File: config.mk
export PLATFORM = asap7
export DESIGN_NAME = halt_drain_ctrl_flat
export DESIGN_NICKNAME = d
export VERILOG_FILES = /design/src/rtl/halt_drain_if.sv /design/src/rtl/halt_drain_ctrl.sv /design/src/flat_wrapper.sv
export SDC_FILE = /design/constraint.sdc
export NUM_CORES = 1
export LEC_CHECK = 0
export BUFFER_PORTS_ARGS = -buffer_cell BUFx4_ASAP7_75t_R
export CORE_MARGIN = 1
export CORE_UTILIZATION = 29
export CORNER = BC
export CTS_CLUSTER_DIAMETER = 20
export DETAILED_ROUTE_END_ITERATION = 7
export GPL_TIMING_DRIVEN = 0
export PLACE_DENSITY = 0.58
export SETUP_SLACK_MARGIN = 15.0
export SLEW_MARGIN = 20
export SYNTH_ARGS = -nofsm -noshare
export SYNTH_HDL_FRONTEND = slang
export SYNTH_SLANG_ARGS = --single-unit
File: constraint.sdc
# times in ps, capacitances in fF
create_clock -name clk_i -period 225 [get_ports clk_i]
set_input_delay 22.5 -clock clk_i [delete_from_list [all_inputs] [get_ports clk_i]]
set_output_delay 22.5 -clock clk_i [all_outputs]
set_load 5 [all_outputs]
File: src/rtl/halt_drain_if.sv
// Halt/drain control bundle: pipeline and host signals on one side,
// status and resume pulses on the other.
interface halt_drain_if #(
  parameter int unsigned CNT_W = 16
);
  logic             freeze;
  logic             pipe_empty;
  logic             resume_req;
  logic             halted;
  logic             draining;
  logic             resume_ack;
  logic             skip_halt;
  logic [CNT_W-1:0] halt_count;

  // Driver side: halt unit, pipeline status and debug host
  modport master (
    output freeze,
    output pipe_empty,
    output resume_req,
    input  halted,
    input  draining,
    input  resume_ack,
    input  skip_halt,
    input  halt_count
  );

  // Controller side
  modport slave (
    input  freeze,
    input  pipe_empty,
    input  resume_req,
    output halted,
    output draining,
    output resume_ack,
    output skip_halt,
    output halt_count
  );
endinterface

File: src/rtl/halt_drain_ctrl.sv
// Halt drain controller: after the halt unit freezes fetch, waits for the
// older instructions in EX/MEM/WB to retire, reports a clean halted state,
// and runs a one-cycle resume that steps fetch past the halt instruction.
// Also keeps a saturating count of completed halts.
module halt_drain_ctrl #(
  parameter int unsigned DRAIN_CYCLES = 3,
  parameter int unsigned CNT_W        = 16
) (
  input logic         clk_i,
  input logic         rst_ni,
  halt_drain_if.slave bus
);

  localparam int unsigned      CntW     = $clog2(DRAIN_CYCLES + 1);
  localparam logic [CntW-1:0]  CntLast  = CntW'(DRAIN_CYCLES - 1);
  localparam logic [CNT_W-1:0] CountMax = {CNT_W{1'b1}};

  typedef enum logic [1:0] {
    StRun,
    StDrain,
    StHalted,
    StResume
  } state_e;

  state_e           state_q, state_d;
  logic [CntW-1:0]  cnt_q, cnt_d;
  logic [CNT_W-1:0] count_q, count_d;

  // State, drain counter and halt counter registers
  always_ff @(posedge clk_i or negedge rst_ni) begin
    if (!rst_ni) begin
      state_q <= StRun;
      cnt_q   <= '0;
      count_q <= '0;
    end else begin
      state_q <= state_d;
      cnt_q   <= cnt_d;
      count_q <= count_d;
    end
  end

  // Next-state logic
  always_comb begin
    state_d = state_q;
    cnt_d   = cnt_q;
    count_d = count_q;
    case (state_q)
      StRun: begin
        if (bus.freeze) begin
          state_d = StDrain;
          cnt_d   = '0;
        end
      end
      StDrain: begin
        // freeze dropping here does not abort; older instructions still retire
        cnt_d = cnt_q + CntW'(1);
        if ((cnt_q == CntLast) || bus.pipe_empty) begin
          state_d = StHalted;
          if (count_q != CountMax) begin
            count_d = count_q + CNT_W'(1);
          end
        end
      end
      StHalted: begin
        if (bus.resume_req) begin
          state_d = StResume;
        end
      end
      StResume: begin
        // Halt instruction is still in ID, so freeze is ignored this cycle
        state_d = StRun;
      end
      default: begin
        state_d = StRun;
      end
    endcase
  end

  // Moore outputs decoded from the state register only
  always_comb begin
    bus.draining   = (state_q == StDrain);
    bus.halted     = (state_q == StHalted);
    bus.resume_ack = (state_q == StResume);
    bus.skip_halt  = (state_q == StResume);
    bus.halt_count = count_q;
  end

endmodule

File: src/flat_wrapper.sv
// flat-port wrapper written by rule: the top's interface ports become plain ports
module halt_drain_ctrl_flat 
#(
  parameter int unsigned DRAIN_CYCLES = 3,
  parameter int unsigned CNT_W        = 16
)
  (clk_i, rst_ni, bus_freeze, bus_pipe_empty, bus_resume_req, bus_halted, bus_draining, bus_resume_ack, bus_skip_halt, bus_halt_count);
  halt_drain_if #(.CNT_W(CNT_W)) bus_i ();
  input logic clk_i;
  input logic rst_ni;
  input wire logic [$bits(bus_i.freeze)-1:0] bus_freeze;
  input wire logic [$bits(bus_i.pipe_empty)-1:0] bus_pipe_empty;
  input wire logic [$bits(bus_i.resume_req)-1:0] bus_resume_req;
  output wire logic [$bits(bus_i.halted)-1:0] bus_halted;
  output wire logic [$bits(bus_i.draining)-1:0] bus_draining;
  output wire logic [$bits(bus_i.resume_ack)-1:0] bus_resume_ack;
  output wire logic [$bits(bus_i.skip_halt)-1:0] bus_skip_halt;
  output wire logic [$bits(bus_i.halt_count)-1:0] bus_halt_count;
  assign bus_i.freeze = bus_freeze;
  assign bus_i.pipe_empty = bus_pipe_empty;
  assign bus_i.resume_req = bus_resume_req;
  assign bus_halted = bus_i.halted;
  assign bus_draining = bus_i.draining;
  assign bus_resume_ack = bus_i.resume_ack;
  assign bus_skip_halt = bus_i.skip_halt;
  assign bus_halt_count = bus_i.halt_count;
  halt_drain_ctrl #(.DRAIN_CYCLES(DRAIN_CYCLES), .CNT_W(CNT_W)) u_core (.clk_i(clk_i), .rst_ni(rst_ni), .bus(bus_i));
endmodule
Yosys cells after proc, flatten, opt, wreduce, memory -nomap -nowiden
Cells that the tools add are included.
{"block": "word_totals", "register_bits": 20, "inputBits": 5, "out_inout_bits": 20, "elab_cells": 25}
{"block": "op_classes", "addsub": 2, "eq_ne": 8, "mux": 6, "n_reduce_logical": 6}
{"op": "adder 16 x 1 -> 16 bit (second input constant)", "n": 1}
{"op": "!= test 16 bit (second input constant)", "n": 1}
{"op": "two-way mux 2 bit", "n": 4}
{"op": "one-hot mux 2 bit (4 select lines)", "n": 1}
{"op": "equality test 2 bit (second input constant)", "n": 3}
{"op": "AND reduction 3 bit", "n": 2}
{"op": "!= test 2 bit (second input constant)", "n": 2}
{"op": "one-hot mux 2 bit (2 select lines)", "n": 1}
{"op": "adder 2 x 1 -> 2 bit (second input constant)", "n": 1}
{"op": "equality test 2 x 1 -> 1 bit (second input constant)", "n": 1}
{"op": "logical NOT 2 bit", "n": 1}
{"op": "!= test 2 x 1 -> 1 bit (second input constant)", "n": 1}
{"op": "AND reduction 2 bit", "n": 1}
{"op": "nonzero test 2 bit", "n": 1}
{"op": "logical OR 1 bit", "n": 1}

Logic depth before layout (Yosys ltp)
Gate-level depths: netlist of run 1.
{"block": "logic_depth", "depth_word": 4, "depth_mapped": 5, "depth_no_buf": 5}

Worst setup path before layout of run 1
Ideal clock, no wire load.
{"block": "synth_timing", "path_kind": "register -> register", "start": "reg u_core.count_q[1], in the netlist u_core.bus.halt_count[1]", "end": "reg u_core.count_q[4], in the netlist u_core.bus.halt_count[4]", "setup_time_ps": 15.6, "arrival_ps": 189.3, "required_ps": 209.4, "slack_ps": 20.1, "stages_incl_launch_ff": 6, "path_buffers": 0, "period_less_slack_ps": 204.9, "cell_sequence": "DFFASRHQNx1 -> OR5x1 -> OR4x2 -> NAND3x2 -> OR5x1 -> XNOR2x1"}
{"block": "synth_between", "elab_chain_len": 2, "elab_cells_between_ends": 3, "cone_classes": "add/sub: 1; eq/ne: 1; reduce/logical: 1"}
{"item": "start, declared", "line_no": "halt_drain_ctrl.sv:27", "rtl": "logic [CNT_W-1:0] count_q, count_d;"}
{"item": "start signal, assigned", "line_no": "halt_drain_ctrl.sv:38", "rtl": "count_q <= count_d;"}
{"item": "parallel branches: the longest is 2 deep, another holds adder 16 x 1 -> 16 bit"}
Parallel ways; which one is timed is not known.
A chain may end at the register's enable or synchronous reset.

Final worst setup path of run 1
{"block": "layout_timing", "start": "reg u_core.count_q[5], in the netlist u_core.bus.halt_count[5]", "end": "reg u_core.count_q[4], in the netlist u_core.bus.halt_count[4]"}
{"block": "layout_between", "elab_chain_len": 2}
{"item": "!= test 16 bit", "line_no": "halt_drain_ctrl.sv:59", "rtl": "if (count_q != CountMax) begin"}
{"item": "AND reduction 3 bit (no source line)"}
No other way between the ends.

==> results.cfg, run 1 <==
[clock_network]
clk_latency_ps = 34
numCtsBuffers = 3
clk_pin_slew_ps = 24
cts_htree_levels = 1
clock_sinks = 20
cts-root-buf = BUFx2
cts_tree = built
clockBufferDepth = 2
ctsResizeCount = 0

[power]
vdd_drop_max_v = 0.00337
p_leak_uw = 0.0115
powerDensity_nw_per_um2 = 23100

[hold_path]
hold_path.class = in2async

[outcome]
status = complete, no violations

[logic_synthesis]
yosysTopAreaCell = DFFASRHQNx1
synthCells = 103
synth.most_common_cell = INVx1
synthTopCellsByArea = DFFASRHQNx1 49%, XNOR2x2 6.2%, INVx1 5.9%
synthArstFlopShare = 1.00
synthFlopType = DFFASRHQNx1
ys_ff_latch = 20
yosysTopAreaCellShare = 0.488
ys_seq_area_frac = 0.488
syn_area_per_cell_um2 = 0.151
ys_types = 26
ys_warn_count = 1
synthTopCellsByCount = 21 x INVx1, 20 x DFFASRHQNx1, 6 x OR4x1, 6 x XNOR2x2
syn_area_um2 = 15.5

[sta]
drv_slew = 0
relSlewSlack = 0.856
min_period_ps = 205
finalHoldViolCount = 0
fin_crit_sh = 0.910
clock.fmax_ghz = 4.88
setup_viol = 0
skew_ps = 3.04
finalSetupTns_ps = 0
rsz0062_at_grt = false
worst-slew-pin-transition_ps = 46.0

[layout]
final_nets = 165
area_growth_pct = 37.2
multi_input_area_um2 = 6.93
stdcell_area_um2 = 21.3
drive_gt1_frac = 0.354
seqCellArea_um2 = 7.58
fill_cells = 289
post-route-util = 0.417
antenna_cells = 0

[floorplanning]
dieArea_um2 = 86.9
dieWidth_um = 9.32
rows = 26
die_h_um = 9.32
boundaryPins = 25
core_area_um2 = 51.2
start_util = 0.304

[grt]
grt_max_degree = 21
grt_overflow = 0
grt_pass1_wl_um = 471
grtUsageTotal = 0.0425
first_global_vias = 1068

[critical_path]
required_ps = 246
critPathArrivalTime_ps = 226
critPathLaunchType = flop
critPathKind = reg2reg
reg2reg_slack_ps = 20
path_max_fanout = 6
crit_path_end_kind = flop

[route]
drtIter0Drc = 14
viasPerCell = 5.29
wl_per_cell_um = 1.37
drc = 0
ant_nets = 0
vias = 1110
drtPass1Iterations = 3
routed_wl_um = 288

[placed_design]
place_area_um2 = 20.3
dp.final_hpwl_um = 220
gp_congestion = 0.500
port_buffers = 24

[job]
cap_violations = 0
[cell families after synthesis]
| family | share of synthesized area |
|---|---|
| XOR/XNOR | 0.0844 |
| other | 0.00281 |
| AO/OA/AOI/OAI | 0.115 |
| AND/OR/NAND/NOR | 0.246 |
| flip-flops | 0.488 |
| buffers and inverters | 0.0638 |
[registers in the layout, indices dropped and copies added (netlist names)]
register	flops
u_core.bus.halt_count	16
u_core.cnt_q	2
u_core.state_q	2
[routing by layer]
| metal | GRT usage | wire length, um | share of wire | up-vias |
|---|---|---|---|---|
| M7 | 0 | 0 | 0 | - |
| M6 | 0 | 0 | 0 | 0 |
| M5 | 0.0152 | 10 | 0.035 | 0 |
| M4 | 0.0216 | 19 | 0.066 | 16 |
| M3 | 0.0851 | 144 | 0.50 | 48 |
| M2 | 0.0863 | 112 | 0.39 | 614 |
| M1 | - | - | - | 432 |
[worst max-delay path, stage by stage (launching register included)]
cell and delay [ps]:
DFFASRHQNx1 55, OR3x2 36, OR4x2 37, NAND3x2 20, OR5x1 26, XNOR2x1 16
[repair_timing]
item,CTS,global route
setup buffers,4,4
hold endpoints to repair,20,0
setup endpoints to repair,4,1
hold buffers,1,0
pin swaps,0,0
cloned,0,0
[placed cells by master, fill, tap and decap left out, types with 5 or more instances in the layout]
cell | synthesis | layout
AO21x1 | 5 | 5
BUFx2 | 1 | 5
BUFx3 | 0 | 8
BUFx4 | 0 | 24
DFFASRHQNx1 | 20 | 20
INVx1 | 21 | 21
NOR2x1 | 5 | 5
OR4x1 | 6 | 6
TIEHIx1 | 1 | 20
XNOR2x2 | 6 | 6
[where the power goes]
group | internal, uW | total (uW) | switching [uW] | leakage [uW]
Clock | 18.3 | 57.7 | 39.4 | 0.000130
Combinational | 123 | 256 | 133 | 0.00910
Sequential | 150 | 179 | 29.7 | 0.00228
[per-stage QoR]
step | power, uW | hold slack, ps | setup slack, ps | cells
6_report | 493 | 1.02 | 20.3 | 210
5_1_grt | 511 | 1.31 | 15.4 | 210
4_1_cts | 485 | 2.29 | 18.2 | 206
3_5_place_dp | 418 | 31.7 | 9.96 | 198
3_3_place_gp | 417 | 31.7 | 10.5 | 198
2_1_floorplan | 352 | 5.60 | 20.1 | 122
[final cells by class]
cell class	count	share of cell area
multi-input combinational	60	0.325
sequential	20	0.355
tie	20	0.0410
tap	52	0.0711
buffer	1	0.00342
inverter	21	0.0431
clock buffer	3	0.0103
timing repair buffer	33	0.151
[worst paths after layout]
kind                                                       from                               endpoint  cells after the start
setup / recovery           u_core.bus.halt_count[5]$_DFFE_PN0P_   u_core.bus.halt_count[4]$_DFFE_PN0P_                      5
hold / removal                                           rst_ni  u_core.bus.halt_count[11]$_DFFE_PN0P_                      2
setup reg to reg           u_core.bus.halt_count[5]$_DFFE_PN0P_   u_core.bus.halt_count[4]$_DFFE_PN0P_                      5
hold reg to reg                     u_core.cnt_q[1]$_DFFE_PN0P_            u_core.cnt_q[1]$_DFFE_PN0P_                      1
max in group asynchronous                                rst_ni            u_core.cnt_q[1]$_DFFE_PN0P_                      2
min in group clk_i                               bus_resume_req          u_core.state_q[0]$_DFFE_PN0P_                      2
Power figures use the tool's default switching activity.
==> run 2, diff against run 1 <==
- CTS_CLUSTER_SIZE: default -> 28
- clock period: 225 -> 260 ps (I/O delays scaled with it)
==> results.cfg, run 2 (synthesis gave the netlist of run 1 again) <==
[outcome]
status = complete, no violations

[route]
drc = 0
wl_per_cell_um = 1.35
ant_nets = 0
viasPerCell = 5.24
drtIter0Drc = 14
routed_wl_um = 273
drtPass1Iterations = 2
vias = 1059

[layout]
drive_gt1_frac = 0.320
most-common-layout-cells = 24 x BUFx4, 21 x INVx1, 20 x DFFASRHQNx1, 20 x TIEHIx1
layout_commonest_cell = BUFx4
final_nets = 157
fill_cells = 287
largest_register_ffs = 16
area_growth_pct = 32.7
antenna_cells = 0

[sta]
drv_slew = 0
fin_crit_sh = 0.835
finalSetupTns_ps = 0
min_period_ps = 217
finalHoldViolCount = 0
skew_ps = 3.08
worst-slew-pin-transition_ps = 46.0
setup_viol = 0
rsz0062_at_grt = false
clock.fmax_ghz = 4.60
relSlewSlack = 0.856
holdWs_ps = 4.80

[critical_path]
critPathArrivalTime_ps = 240
required_ps = 283
reg2reg_to = u_core.bus.halt_count[4]$_DFFE_PN0P_
reg2reg_from = u_core.bus.halt_count[1]$_DFFE_PN0P_
critPathKind = reg2reg
crit_path_end_kind = flop
critPathLaunchType = flop
path_max_fanout = 6
reg2reg_slack_ps = 43
reg2reg_depth = 5

[clock_network]
numCtsBuffers = 3
clk_latency_ps = 34
ctsResizeCount = 0
clockBufferDepth = 2
cts-root-buf = BUFx2
cts_htree_levels = 1
clk_pin_slew_ps = 24
clock_sinks = 20
cts_tree = built

[floorplanning]
dieWidth_um = 9.32
core_area_um2 = 51.2
dieArea_um2 = 86.9
rows = 26
start_util = 0.304
boundaryPins = 25
die_h_um = 9.32

[hold_path]
hold_path.class = in2async

[placed_design]
dp.final_hpwl_um = 220
port_buffers = 24
gp_congestion = 0.500

[job]
cap_violations = 0

[grt]
grtUsageTotal = 0.0411
grt_pass1_wl_um = 457
grt_max_degree = 21
first_global_vias = 1040
grt_overflow = 0

[power]
power_uw = 408
p_leak_uw = 0.0108
powerDensity_nw_per_um2 = 19800
vdd_drop_max_v = 0.00318
==> run 2: cell count changes in the layout (fill, tap and decap cells not counted), sizes merged <==
cell | previous run | this run
BUF | 37 | 29
==> run 2: final cells by class <==
class	instances	area, um^2	share of cell area
flip-flops and latches	20	7.58	0.367
multi-input cells	60	6.93	0.336
repair buffers	25	2.52	0.122
well taps	52	1.52	0.0735
inverters	21	0.919	0.0445
tie cells	20	0.875	0.0424
clock buffers	3	0.219	0.0106
plain buffers	1	0.0729	0.00353
==> run 2: worst max path at each step <==
| stage | from | endpoint | slack, ps |
|---|---|---|---|
| CTS | u_core.bus.halt_count[1]$_DFFE_PN0P_ | u_core.bus.halt_count[4]$_DFFE_PN0P_ | 43 |
| global route | u_core.bus.halt_count[1]$_DFFE_PN0P_ | u_core.bus.halt_count[4]$_DFFE_PN0P_ | 38 |
| finish | u_core.bus.halt_count[1]$_DFFE_PN0P_ | u_core.bus.halt_count[4]$_DFFE_PN0P_ | 43 |
| global placement | u_core.bus.halt_count[1]$_DFFE_PN0P_ | u_core.bus.halt_count[4]$_DFFE_PN0P_ | 45 |
| floorplan | u_core.bus.halt_count[1]$_DFFE_PN0P_ | u_core.bus.halt_count[4]$_DFFE_PN0P_ | 55 |
| detailed placement | u_core.bus.halt_count[1]$_DFFE_PN0P_ | u_core.bus.halt_count[4]$_DFFE_PN0P_ | 45 |
==> run 2: repair_timing <==
action / in CTS / in global routing
hold endpoints to repair: 20 / 0
hold buffers: 1 / 0
setup buffers: 0 / 0
==> run 2: critical path: stages (launching register included) <==
cell and delay [ps]:
DFFASRHQNx1 59, OR5x1 46, OR4x2 38, NAND3x2 20, OR5x1 26, XNOR2x1 16
==> run 2: layer usage <==
layer | global-route usage | routed length, um | vias to the layer above
M7 | 0 | 0 | -
M6 | 0 | 0 | 0
M5 | 0.0152 | 10 | 0
M4 | 0.0206 | 17 | 16
M3 | 0.0796 | 133 | 44
M2 | 0.0863 | 111 | 583
M1 | - | - | 416
==> run 2: power by group <==
| part | internal [uW] | leakage [uW] | switching, uW | total (uW) |
|---|---|---|---|---|
| sequential | 129 | 0.00228 | 34.3 | 164 |
| clock | 15.8 | 0.000130 | 33.7 | 49.5 |
| combinational | 92.4 | 0.00842 | 102 | 195 |
| total | 238 | 0.0108 | 170 | 408 |
==> run 2: through the flow <==
stage / cells / instance area, um^2 / setup WS, ps / utilization
2_1_floorplan: 122 / 16.4 / 55.1 / -
3_3_place_gp: 198 / 20.3 / 45.5 / 0.397
3_5_place_dp: 198 / 20.3 / 45.0 / 0.397
4_1_cts: 202 / 20.6 / 43.3 / 0.403
5_1_grt: 202 / 20.6 / 38.0 / 0.403
6_report: 202 / 20.6 / 42.8 / 0.403
